## src/rtl/shift_seq_ctrl.sv

```systemverilog
// Sequencing controller for the triplicated universal shift register: runs complete
// LSB-first TX and RX frames behind valid/ready handshakes.
module shift_seq_ctrl #(
  parameter int unsigned WIDTH = 32,
  parameter int unsigned CNT_W = $clog2(WIDTH)
) (
  input  logic             clk,
  input  logic             rst,
  input  logic             tx_valid,
  output logic             tx_ready,
  input  logic [WIDTH-1:0] tx_data,
  output logic             tx_bit_valid,
  input  logic             rx_start,
  output logic             rx_bit_req,
  output logic             rx_valid,
  input  logic             rx_ready,
  output logic [WIDTH-1:0] rx_data,
  input  logic             abort,
  output logic             busy,
  output logic [1:0]       reg_mode,
  output logic             reg_load,
  output logic             reg_enable,
  output logic [WIDTH-1:0] reg_parallel_in,
  input  logic [WIDTH-1:0] reg_parallel_out
);

  typedef enum logic [2:0] {
    S_IDLE,
    S_TX_LOAD,
    S_TX_SHIFT,
    S_RX_SHIFT,
    S_RX_DONE
  } state_t;

  localparam logic [CNT_W-1:0] CNT_LAST = CNT_W'(WIDTH - 1);

  state_t           state;
  state_t           state_nxt;
  logic [CNT_W-1:0] cnt;
  logic [CNT_W-1:0] cnt_nxt;
  logic [WIDTH-1:0] par_in_q;
  logic             tx_accept;

  assign tx_accept       = (state == S_IDLE) && tx_valid && !abort;
  assign reg_parallel_in = par_in_q;

  always_ff @(posedge clk or negedge rst) begin
    if (!rst) begin
      state    <= S_IDLE;
      cnt      <= '0;
      par_in_q <= '0;
    end else begin
      state <= state_nxt;
      cnt   <= cnt_nxt;
      if (tx_accept) par_in_q <= tx_data;
    end
  end

  always_comb begin
    state_nxt = state;
    cnt_nxt   = cnt;
    if (abort) begin
      state_nxt = S_IDLE;
      cnt_nxt   = '0;
    end else begin
      unique case (state)
        S_IDLE: begin
          // tx_valid wins a same-cycle rx_start; the rx request is simply dropped
          if (tx_valid) begin
            state_nxt = S_TX_LOAD;
          end else if (rx_start) begin
            state_nxt = S_RX_SHIFT;
            cnt_nxt   = '0;
          end
        end
        S_TX_LOAD: begin
          state_nxt = S_TX_SHIFT;
          cnt_nxt   = '0;
        end
        S_TX_SHIFT: begin
          if (cnt == CNT_LAST) begin
            state_nxt = S_IDLE;
            cnt_nxt   = '0;
          end else begin
            cnt_nxt = cnt + CNT_W'(1);
          end
        end
        S_RX_SHIFT: begin
          if (cnt == CNT_LAST) begin
            state_nxt = S_RX_DONE;
            cnt_nxt   = '0;
          end else begin
            cnt_nxt = cnt + CNT_W'(1);
          end
        end
        S_RX_DONE: begin
          if (rx_ready) state_nxt = S_IDLE;
        end
        default: begin
          state_nxt = S_IDLE;
          cnt_nxt   = '0;
        end
      endcase
    end
  end

  // Outputs decode from state only; rx_data is gated so it reads zero outside RX_DONE
  always_comb begin
    tx_ready     = 1'b0;
    tx_bit_valid = 1'b0;
    rx_bit_req   = 1'b0;
    rx_valid     = 1'b0;
    rx_data      = '0;
    busy         = (state != S_IDLE);
    reg_mode     = 2'b11;
    reg_load     = 1'b0;
    reg_enable   = 1'b0;
    unique case (state)
      S_IDLE: tx_ready = 1'b1;
      S_TX_LOAD: begin
        reg_mode   = 2'b10;
        reg_load   = 1'b1;
        reg_enable = 1'b1;
      end
      S_TX_SHIFT: begin
        reg_mode     = 2'b10;
        reg_enable   = 1'b1;
        tx_bit_valid = 1'b1;
      end
      S_RX_SHIFT: begin
        reg_mode   = 2'b00;
        reg_enable = 1'b1;
        rx_bit_req = 1'b1;
      end
      S_RX_DONE: begin
        rx_valid = 1'b1;
        rx_data  = reg_parallel_out;
      end
      default: ;
    endcase
  end

endmodule

```

## config.mk

```make
export PLATFORM = ihp-sg13g2
export DESIGN_NAME = shift_seq_ctrl
export DESIGN_NICKNAME = d
export VERILOG_FILES = /design/src/rtl/shift_seq_ctrl.sv
export SDC_FILE = /design/constraint.sdc
export NUM_CORES = 1
export LEC_CHECK = 0
export BUFFER_PORTS_ARGS = -buffer_cell sg13g2_buf_2
export CAP_MARGIN = 10
export CORE_MARGIN = 25
export CORE_UTILIZATION = 43
export CTS_CLUSTER_DIAMETER = 60
export DETAILED_ROUTE_END_ITERATION = 16
export PLACE_DENSITY = 0.86
export SLEW_MARGIN = 20
export SYNTH_ARGS = -nofsm -noshare
export SYNTH_HDL_FRONTEND = slang
export SYNTH_SLANG_ARGS = --single-unit
```

## constraint.sdc

```tcl
create_clock -name clk -period 1.17 [get_ports clk]
set_input_delay 0.234 -clock clk [delete_from_list [all_inputs] [get_ports clk]]
set_output_delay 0.234 -clock clk [all_outputs]
set_load 0.03 [all_outputs]
```

## ihp-sg13g2_excerpts/config.mk

```make
# Excerpt of ihp-sg13g2/config.mk
# The design's config.mk overrides what is set with ?=.
export DONT_USE_CELLS += \
sg13g2_lgcp_1 \
sg13g2_sighold \
sg13g2_slgcp_1 \
sg13g2_dfrbp_2
export MIN_ROUTING_LAYER    ?= Metal2
export MAX_ROUTING_LAYER    ?= Metal5
```

## ihp-sg13g2_excerpts/tech.lef

```lef
# Excerpt of ihp-sg13g2/lef/sg13g2_tech.lef
LAYER Metal1
  TYPE ROUTING ;
  DIRECTION HORIZONTAL ;
  PITCH 0.42 ;
  WIDTH 0.16 ;
END Metal1
LAYER Metal2
  TYPE ROUTING ;
  DIRECTION VERTICAL ;
  PITCH 0.48 ;
  WIDTH 0.20 ;
END Metal2
LAYER Metal3
  TYPE ROUTING ;
  DIRECTION HORIZONTAL ;
  PITCH 0.42 ;
  WIDTH 0.20 ;
END Metal3
LAYER Metal4
  TYPE ROUTING ;
  DIRECTION VERTICAL ;
  PITCH 0.48 ;
  WIDTH 0.20 ;
END Metal4
LAYER Metal5
  TYPE ROUTING ;
  DIRECTION HORIZONTAL ;
  PITCH 0.42 ;
  WIDTH 0.20 ;
END Metal5
# Excerpt of ihp-sg13g2/lef/sg13g2_stdcell.lef
SITE CoreSite
  CLASS CORE ;
  SIZE 0.48 BY 3.78 ;
END CoreSite
```

## ihp-sg13g2_excerpts/setRC.tcl

```tcl
# Excerpt of ihp-sg13g2/setRC.tcl
# Resistance in kohm and capacitance in pF, per um of wire. Final timing uses extracted values instead.
set_layer_rc -layer Metal2 -resistance 2.53519E-03 -capacitance 1.69121E-04
set_layer_rc -layer Metal3 -resistance 1.54329E-03 -capacitance 1.82832E-04
set_layer_rc -layer Metal4 -resistance 6.31424E-04 -capacitance 1.66454E-04
set_layer_rc -layer Metal5 -resistance 6.84051E-04 -capacitance 8.57431E-05
set_wire_rc -signal -resistance 2.07259E-03 -capacitance 1.73072E-04
set_wire_rc -clock -resistance 2.48603E-03 -capacitance 1.44812E-04
```

## ihp-sg13g2_excerpts/cells.lib

```liberty
/* An excerpt, not the whole library; the values are those that the flow read. It holds, for a
   selection of cell families, the type with the most total area after synthesis of run 1. It also
   covers part of the worst setup path after synthesis of run 1. Delay tables are given for some
   arcs of that path, cut to the rows and columns near its slews and loads. The other tables are
   samples, cut to their first index points. Other cells, attributes and tables are omitted. */
/* ihp-sg13g2/lib/sg13g2_stdcell_typ_1p20V_25C.lib */
library (sg13g2_stdcell_typ_1p20V_25C) {
  delay_model : table_lookup;
  capacitive_load_unit (1,pf);
  leakage_power_unit : "1pW";
  time_unit : "1ns";
  voltage_unit : "1V";
  input_threshold_pct_fall : 50;
  input_threshold_pct_rise : 50;
  nom_temperature : 25;
  nom_voltage : 1.2;
  output_threshold_pct_fall : 50;
  output_threshold_pct_rise : 50;
  slew_lower_threshold_pct_fall : 20;
  slew_lower_threshold_pct_rise : 20;
  slew_upper_threshold_pct_fall : 80;
  slew_upper_threshold_pct_rise : 80;
  operating_conditions (sg13g2_stdcell_typ_1p20V_25C) {
    process : 1;
    temperature : 25;
    voltage : 1.2;
  }
  lu_table_template (TIMING_DELAY_7x7ds1) {
    variable_1 : input_net_transition;
    variable_2 : total_output_net_capacitance;
  }
  power_lut_template (passive_POWER_7x1ds1) {
    variable_1 : input_transition_time;
  }
  cell (sg13g2_and2_1) {
    area : 9.072;
    cell_leakage_power : 137.61;
    pin (X) {
      direction : "output";
      function : "(A*B)";
      max_capacitance : 0.3;
      timing () {
        related_pin : "B";
        timing_sense : positive_unate;
        timing_type : combinational;
        cell_rise (TIMING_DELAY_7x7ds1) {
          index_1 ("0.0186, 0.0966, 0.174, 0.3294");
          index_2 ("0.001, 0.0234, 0.039, 0.0648");
          values ( \
            "0.0708644, 0.139707, 0.183297, 0.254913", \
            "0.101782, 0.171414, 0.21506, 0.286705", \
            "0.12286, 0.19369, 0.237393, 0.309169", \
            "0.153264, 0.226618, 0.270243, 0.341977" \
          );
        }
      }
    }
    pin (A) {
      direction : "input";
      capacitance : 0.00254256;
    }
    pin (B) {
      direction : "input";
      capacitance : 0.00253612;
    }
  }
  cell (sg13g2_buf_2) {
    area : 9.072;
    pin (X) {
      direction : "output";
      function : "A";
      max_capacitance : 0.6;
      timing () {
        related_pin : "A";
        timing_sense : positive_unate;
        timing_type : combinational;
        cell_rise (TIMING_DELAY_7x7ds1) {
          index_1 ("0.0186, 0.0966");
          index_2 ("0.001, 0.0468, 0.078");
          values ( \
            "0.0560683, 0.126202, 0.169967", \
            "0.0935084, 0.164723, 0.20844" \
          );
        }
      }
    }
    pin (A) {
      direction : "input";
      capacitance : 0.00261926;
    }
  }
  cell (sg13g2_buf_8) {
    area : 23.5872;
    pin (X) {
      direction : "output";
      function : "A";
      max_capacitance : 2.4;
      timing () {
        related_pin : "A";
        timing_sense : positive_unate;
        timing_type : combinational;
        cell_fall (TIMING_DELAY_7x7ds1) {
          index_1 ("0.0186, 0.0966");
          index_2 ("0.001, 0.1872");
          values ( \
            "0.0630408, 0.128584", \
            "0.100198, 0.166951" \
          );
        }
      }
    }
    pin (A) {
      direction : "input";
      capacitance : 0.00856578;
    }
  }
  cell (sg13g2_dfrbpq_1) {
    area : 48.9888;
    cell_leakage_power : 510.516;
    pin (Q) {
      direction : "output";
      function : "IQ";
      max_capacitance : 0.3;
      timing () {
        related_pin : "CLK";
        timing_sense : non_unate;
        timing_type : rising_edge;
        cell_fall (TIMING_DELAY_7x7ds1) {
          index_1 ("0.0186, 0.0966");
          index_2 ("0.001, 0.0234");
          values ( \
            "0.154285, 0.209118", \
            "0.191894, 0.246853" \
          );
        }
      }
    }
    pin (CLK) {
      direction : "input";
      capacitance : 0.00276968;
      internal_power () {
        rise_power (passive_POWER_7x1ds1) {
          index_1 ("0.0186, 0.0966");
          values ( \
            "0.0110468, 0.0106605" \
          );
        }
      }
    }
    pin (D) {
      direction : "input";
      capacitance : 0.00141962;
    }
    pin (RESET_B) {
      direction : "input";
      capacitance : 0.00508666;
    }
    ff (IQ,IQN) {
      clear : "RESET_B'";
      clocked_on : "CLK";
      next_state : "D";
    }
  }
  cell (sg13g2_mux2_1) {
    area : 18.144;
    cell_leakage_power : 246.339;
    pin (X) {
      direction : "output";
      function : "(!S*A0)+(S*A1)";
      max_capacitance : 0.3;
    }
    pin (A0) {
      direction : "input";
      capacitance : 0.00278055;
    }
    pin (A1) {
      direction : "input";
      capacitance : 0.00288461;
    }
    pin (S) {
      direction : "input";
      capacitance : 0.00505031;
    }
  }
  cell (sg13g2_nor2_2) {
    area : 10.8864;
    pin (Y) {
      direction : "output";
      function : "!(A+B)";
      max_capacitance : 0.3;
      timing () {
        related_pin : "B";
        timing_sense : negative_unate;
        timing_type : combinational;
        cell_rise (TIMING_DELAY_7x7ds1) {
          index_1 ("0.0186, 0.0966, 0.174");
          index_2 ("0.001, 0.0234");
          values ( \
            "0.0310609, 0.0993172", \
            "0.0515849, 0.133242", \
            "0.062146, 0.161613" \
          );
        }
      }
    }
    pin (A) {
      direction : "input";
      capacitance : 0.00580332;
    }
    pin (B) {
      direction : "input";
      capacitance : 0.00560432;
    }
  }
}
```

[Use of the excerpt's cells after synthesis of run 1]
Instances and area
  dfrbpq_1: count 40, total area 1959.6 µm²
  mux2_1: count 32, total area 580.6 µm²
  and2_1: count 36, total area 326.6 µm²
  buf_8: count 4, total area 94.3 µm²
  buf_2: count 4, total area 36.3 µm²
  nor2_2: count 2, total area 21.8 µm²
  other types (16): count 43, total area 390.1 µm²
  all cells: count 161, total area 3409.2 µm²

[Worst setup path after synthesis of run 1, arc by arc]
OpenSTA, ideal clock, no wires.
Launch
  path type: flip-flop to output port
  clock arrival at the launching flip-flop: 0.0000 ns
Arcs
  dfrbpq_1: arc CLK -> Q, transitions rise -> fall, slew at the input 0.0000 ns, load 0.0084 pF, arc delay 0.1635 ns
  buf_8: arc A -> X, transitions fall -> fall, slew at the input 0.0358 ns, load 0.0310 pF, arc delay 0.0818 ns
  nor2_2: arc B -> Y, transitions fall -> rise, slew at the input 0.0277 ns, load 0.0174 pF, arc delay 0.0847 ns
  and2_1: arc B -> X, transitions rise -> rise, slew at the input 0.0914 ns, load 0.0027 pF, arc delay 0.1049 ns
  buf_2: arc A -> X, transitions rise -> rise, slew at the input 0.0282 ns, load 0.0189 pF, arc delay 0.0881 ns
  buf_2: arc A -> X, transitions rise -> rise, slew at the input 0.0501 ns, load 0.0533 pF, arc delay 0.1509 ns
  and2_1: arc B -> X, transitions rise -> rise, slew at the input 0.1174 ns, load 0.0300 pF, arc delay 0.1959 ns
End of the path
  arrival: 0.8698 ns
  data required time: 0.9360 ns
  setup slack: 0.0662 ns

==> results of run 1 <==
[power breakdown]
group          internal (W)  switching [W]  total, W
clock              0.000281       0.000294  0.000575
combinational      0.000407       0.000544  0.000951
sequential          0.00223       0.000100   0.00233
total               0.00291       0.000938   0.00385
[worst paths after layout]
path,from,to,depth (start not counted)
worst max-delay path,state[0],rx_data[25],6
worst min-delay path,abort,state[2],2
worst max register to register,state[0],state[2],12
worst min register to register,reg_parallel_in[7],reg_parallel_in[7],1
max in group asynchronous,rst,reg_parallel_in[24],3
min in group asynchronous,rst,cnt[3],1
[registers in the layout (all words and copies together), names as in the netlist]
name / cells
cnt: 5
reg_parallel_in: 32
state: 3
[cells in the final DEF (no fill, tap or decap), drive strengths merged]
cell and n:
o21ai 4, nand2b 2, and2 36, or2 2, nor2b 1, a22oi 1, nand3b 1, a21o 4
nand3 5, a221oi 1, and4 1, nand2 5, inv 7, nor2 3, mux2 32, dfrbpq 40
buf 188, nor3 6, a21oi 1
[worst register-to-register path, delay by kind of cell (launching register included)]
kind            cells  stage delay [ns]
simple gates        3             0.26
buf+inv             8             0.56
flops               1             0.19
compound gates      1             0.06
[routing by layer]
layer / GRT usage, % / share of wire [%] / vias to the layer above
Metal1: - / - / 937
Metal2: 24.6 / 62 / 884
Metal3: 9.42 / 32 / 72
Metal4: 0.141 / 6.0 / 2
Metal5: 0 / 0.074 / -
[stage by stage]
stage	cells	setup WS [ns]	setup TNS, ns
after floorplan	161	0.0662	0
after global placement	316	0.104	0
after detailed placement	316	0.0861	0
after CTS	335	-0.0482	-1.24
after global routing	340	-0.111	-3.09
final	340	-0.0559	-1.05
[cell families (layout without fill, tap and decap cells)]
logic type	count (synthesis)	in the layout	share of synthesized area [%]
DFF	40	40	57.5
and+or+nand+nor	62	62	16.6
buffers and inverters	16	195	5.38
AOI/OAI and AO/OA	11	11	3.56
muxes	32	32	17.0
[what timing repair did]
action                                  in CTS  in global routing
endpoints found under the setup margin      33                 42
endpoints found under the hold margin        0                  0
setup buffers                               10                  6
gates resized for setup                     77                 19
pin swaps                                   31                  5
[layout make-up]
class                           instances  area share [%]
Timing Repair Buffer                  179            39.2
Clock buffer                            9            2.32
Multi-Input combinational cell        105            22.8
Inverter                                7           0.678
Sequential cell                        40            35.0
==> metrics.md, run 1 <==
| Metric | Value |
|---|---|
| Status | finished with violations |
| Failing checks | negative setup slack |
| Post-Syn Area | 3410 um2 |
| Period utilisation layout | 105% |
| P per Cell Area | 685 nW/um2 |
| Cell taking the most area after synthesis | dfrbpq_1 |
| CP max-delay cell | dfrbpq_2 |
| Slew at the pin with the worst max-slew slack | 0.268 ns |
| Synthesized area per cell | 21.2 um2 |
| Core area | 7680 um2 |
| Syn Nets | 231 |
| Setup CP Type | register to output port |
| Multi-input logic area | 1280 um2 |
| CP Max Fanout | 4 |
| Metal4 wire len | 730 um |
| Critical Path, Cell by Cell | nor2_2 > and2_2 > buf_8 > buf_8 > and2_1 > buf_8 |
| Register area | 1970 um2 |
| WL Metal2 | 7490 um |
| RSZ-0062 raised after global routing | yes |
| Fin crit period | 1.23 ns |
| #FFs+latches synth | 40 |
| R2R setup slack | -0.04 ns |
| Layout Utilization | 73.2% |
| CTS tree | done |
| Worst setup EP type | output port |
| WL/cell | 35.5 um |
| Final wirelength | 12100 um |
| Largest net degree at the start of global routing | 9 |
| Final Cell Area | 5620 um2 |
| Cell mode on critical path | buf_8 |
| Number of global-route vias before repair | 1900 |
| Main area contributors after synthesis | dfrbpq_1 (57%), mux2_1 (17%), and2_1 (9.6%), buf_8 (2.8%), nor3_1 (1.6%) |
| Wire length on Metal3 | 3860 um |
| Nets | 412 |
| Tap cells | 0 |
| Num rows | 23 |
| Headroom to the max-slew limit | 89.3% |
| # IOs | 143 |
| Pins over their fanout limit | 0 |
| Synth Flop Type | dfrbpq_1 |
| Static leakage | 196 nW |
| Hold_ws | 0.159 ns |
| Vias per cell | 5.57 |
| Clock transition at the registers of the reported paths | 0.04 ns |
| Clock tree buffer depth | 2 |
| Post-synth top cells | dfrbpq_1 (40), and2_1 (36), mux2_1 (32) |
| H-tree depth | 3 |
| First-pass GRT wire length | 16100 um |
| Peak VDD IR | 5360 uV |
| Num CTS Buffers | 9 |
| Gr ovfl total | 0 |
| Max-Cap Viols | 0 |
| PortBufs | 142 |
| Total iterations of the first detailed-routing run | 4 |
| Hold-fix buffers, CTS | 0 |
| Synth Instances | 161 |
| Fmax | 816 MHz |
| Setup Skew | 0.00334 ns |
| Finish-stage setup viols | 29 |
| PnR worst setup slack | -0.0559 ns |
| Max stage delay on crit path | 0.19 ns |
| Fraction of layout cells with a size suffix above 1 | 52.6% |
| Total GRT Usage | 8.08% |
| DRC errors left | 0 |
| Clock Sink Count | 40 |
| DIE AREA | 19300 um2 |
| Antenna cells | 0 |
| Die height | 139 um |
| Fill cells | 319 |
| DR iter-0 viols | 173 |
| Proportion of netlist area held by the largest area contributor | 57.5% |
| Seq/Total Area, Yosys | 57.5% |
| Chip width | 139 um |
| Most numerous cell in the Yosys netlist | dfrbpq_1 |
| CP delay by family, top | simple AND/OR/NAND/NOR gates |
| DR vias | 1895 |
| Critical path buffers and inverters | 3 |
| Antenna Violating Nets Remaining | 0 |
| Area Overhead vs Synth | 64.9% |
| Placed cell areas | 4730 um2 |
| Initial Utilization | 44.4% |
| Arrival time at the worst endpoint | 0.99 ns |
| Min-delay worst type | input port to register |
| Tot Pwr | 0.00385 W |
| Placer Congestion | 0.555 |
| Initial antenna violation count | 0 |
| CP required | 0.94 ns |
| Root Driver | buf_4 |
| Post-DP HPWL | 8860 um |
| Final slew viol count | 0 |
| Yosys warns | 1 |
| Netlist cell types | 22 |
| Later-pin clock latency in the skew report | 0.23 ns |
| Hold Violations, Final | 0 |
| CP Launch Type | register |
Note: power is estimated with default switching activity, not from simulation.
==> inputs of run 2 (changes only) <==
--- a/config.mk
+++ b/config.mk
@@ -5,13 +5,14 @@
 export SDC_FILE = /design/constraint.sdc
 export NUM_CORES = 1
 export LEC_CHECK = 0
-export BUFFER_PORTS_ARGS = -buffer_cell sg13g2_buf_2
 export CAP_MARGIN = 10
 export CORE_MARGIN = 25
-export CORE_UTILIZATION = 43
+export CORE_UTILIZATION = 47
 export CTS_CLUSTER_DIAMETER = 60
 export DETAILED_ROUTE_END_ITERATION = 16
-export PLACE_DENSITY = 0.86
+export DONT_BUFFER_PORTS = 1
+export PLACE_DENSITY_LB_ADDON = 0.25
+export REMOVE_ABC_BUFFERS = 1
 export SLEW_MARGIN = 20
 export SYNTH_ARGS = -nofsm -noshare
 export SYNTH_HDL_FRONTEND = slang
==> run 2 against run 1 <==
Against the previous run: the run still ends with negative setup slack unresolved; via count fell by 36%; total power shrank 8.5%; final area shrank 32%; first-iteration DRC count down 52%; worst hold slack got worse by 0.085 ns; non-clock buffer count fell by 154; wire length decreased by 31%.
==> metrics.md, run 2 (synthesized netlist as in run 1, its figures left out) <==
| Metric | Value |
|---|---|
| PnR worst setup slack | -0.0239 ns |
| H-tree depth | 3 |
| Peak VDD IR | 14900 uV |
| Layout Utilization | 54.2% |
| Number of global-route vias before repair | 1299 |
| Worst setup EP type | output port |
| Clock Power Share | 15.8% |
| Initial antenna violation count | 0 |
| Static leakage | 230 nW |
| Placer Congestion | 0.680 |
| Area Overhead vs Synth | 11.7% |
| RSZ-0062 raised after global routing | yes |
| Status | finished with violations |
| Hold Violations, Final | 0 |
| Min-delay worst type | input port to register |
| Num rows | 22 |
| R2R setup slack | 0.14 ns |
| Final wirelength | 8330 um |
| Fin crit period | 1.19 ns |
| Setup Skew | 0.00684 ns |
| Switching portion of total power | 23.2% |
| CTS tree | done |
| PortBufs | 0 |
| Sequential share of power | 75.2% |
| Root Driver | buf_4 |
| Failing checks | negative setup slack |
| Combinational share of power | 8.9% |
| Most common cell after layout, fill and taps aside | dfrbpq_1 |
| First-pass GRT wire length | 10500 um |
| Antenna cells | 0 |
| DR iter-0 viols | 83 |
| Clock Sink Count | 40 |
| Critical Path, Cell by Cell | nor2_2 > and2_2 > buf_8 > buf_16 > buf_16 > and2_2 |
| Die height | 135 um |
| Final Cell Area | 3810 um2 |
| Critical path buffers and inverters | 3 |
| CP delay by family, top | simple AND/OR/NAND/NOR gates |
| Total GRT Usage | 5.73% |
| CP Max Fanout | 8 |
| DIE AREA | 18300 um2 |
| Multi-input logic area | 1320 um2 |
| CP Launch Type | register |
| WL/cell | 44.8 um |
| Chip width | 135 um |
| Initial Utilization | 48.5% |
| Net Sw Power | 0.000818 W |
| CP required | 0.94 ns |
| Placed cell areas | 3480 um2 |
| DRC errors left | 0 |
| Max stage delay on crit path | 0.19 ns |
| Max FFs per register | 32 |
| Total iterations of the first detailed-routing run | 4 |
| Later-pin clock latency in the skew report | 0.22 ns |
| Register area | 1960 um2 |
| Slew at the pin with the worst max-slew slack | 0.250 ns |
| Arrival time at the worst endpoint | 0.96 ns |
| Headroom to the max-slew limit | 90.0% |
| # IOs | 143 |
| Largest net degree at the start of global routing | 41 |
| P per Cell Area | 926 nW/um2 |
| DR vias | 1212 |
| Max-Cap Viols | 0 |
| Tap cells | 0 |
| Post-DP HPWL | 7050 um |
| Core area | 7030 um2 |
| Fraction of layout cells with a size suffix above 1 | 32.8% |
| CP max-delay cell | dfrbpq_2 |
| Hold-fix buffers, CTS | 0 |
| Setup CP Type | register to output port |
| Antenna Violating Nets Remaining | 0 |
| Vias per cell | 6.52 |
| Fmax | 838 MHz |
| Internal | 0.00271 W |
| Finish-stage setup viols | 8 |
| Fill cells | 366 |
| Clock transition at the registers of the reported paths | 0.04 ns |
| Final slew viol count | 0 |
| Most frequent cells in the layout | dfrbpq_1 (38), mux2_1 (32), and2_2 (28), buf_4 (16) |
| Num CTS Buffers | 9 |
| Pins over their fanout limit | 0 |
| Period utilisation layout | 102% |
| Clock tree buffer depth | 2 |
| Worst setup slack after placement | 0.0989 ns |
| Gr ovfl total | 0 |
| Nets | 258 |
## run 2: changes by cell type in the layout (fill, tap and decap cells not counted), moves of 5 or more
cell | before | now
and2_1 | 29 | 8
and2_2 | 7 | 28
buf_1 | 22 | 8
buf_2 | 116 | 6
buf_4 | 11 | 16
buf_8 | 37 | 2
## run 2: layer usage
layer   wire length, um  track usage [%]
Metal3             4870             11.7
Metal4               41                0
Metal5                0                0
Metal2             3410             11.1
## run 2: area by class of cell
class,instances,area share [%]
Clock buffer,9,3.43
Timing Repair Buffer,25,9.24
Inverter,7,1.10
Sequential cell,40,51.5
Multi-Input combinational cell,105,34.7
## run 2: power groups by stage
| stage | combinational (W) | sequential, W | clock (W) |
|---|---|---|---|
| 2_1_floorplan | 0.000254 | 0.00260 | 0 |
| 3_3_place_gp | 0.000295 | 0.00268 | 0 |
| 3_5_place_dp | 0.000310 | 0.00268 | 0 |
| 4_1_cts | 0.000305 | 0.00267 | 0.000577 |
| 5_1_grt | 0.000345 | 0.00269 | 0.000627 |
| 6_report | 0.000314 | 0.00265 | 0.000559 |
## run 2: repair_timing
action | in CTS | in global routing
setup buffers | 3 | 2
gates cloned | 0 | 0
pin swaps | 16 | 13
endpoints found under the setup margin | 24 | 39
hold endpoints to repair | 0 | 0
resized for setup | 27 | 20
## run 2: worst reg2reg max path, delay by kind of cell, from the launching register on
kind	cells	stage delay, ns
buf+inv	3	0.34
simple gates	2	0.23
flops	1	0.20
mux	1	0.14
## run 2: final timing paths
path                           from                   to  depth (start not counted)
max                        state[1]          rx_data[20]                          6
max in group asynchronous       rst               cnt[4]                          0
min                           abort             state[2]                          1
max reg2reg                state[2]   reg_parallel_in[0]                          6
min reg2reg                  cnt[4]               cnt[4]                          1
min in group asynchronous       rst  reg_parallel_in[27]                          0
## run 2: stage by stage
step	hold slack (ns)	cells	total power (W)	setup TNS, ns
finish	0.0741	186	0.00353	-0.128
detailed placement	0.302	173	0.00299	0
CTS	0.0661	185	0.00355	-0.221
floorplan	0.290	152	0.00285	-23.34
global placement	0.294	173	0.00298	0
global route	0.0534	186	0.00366	-1.27
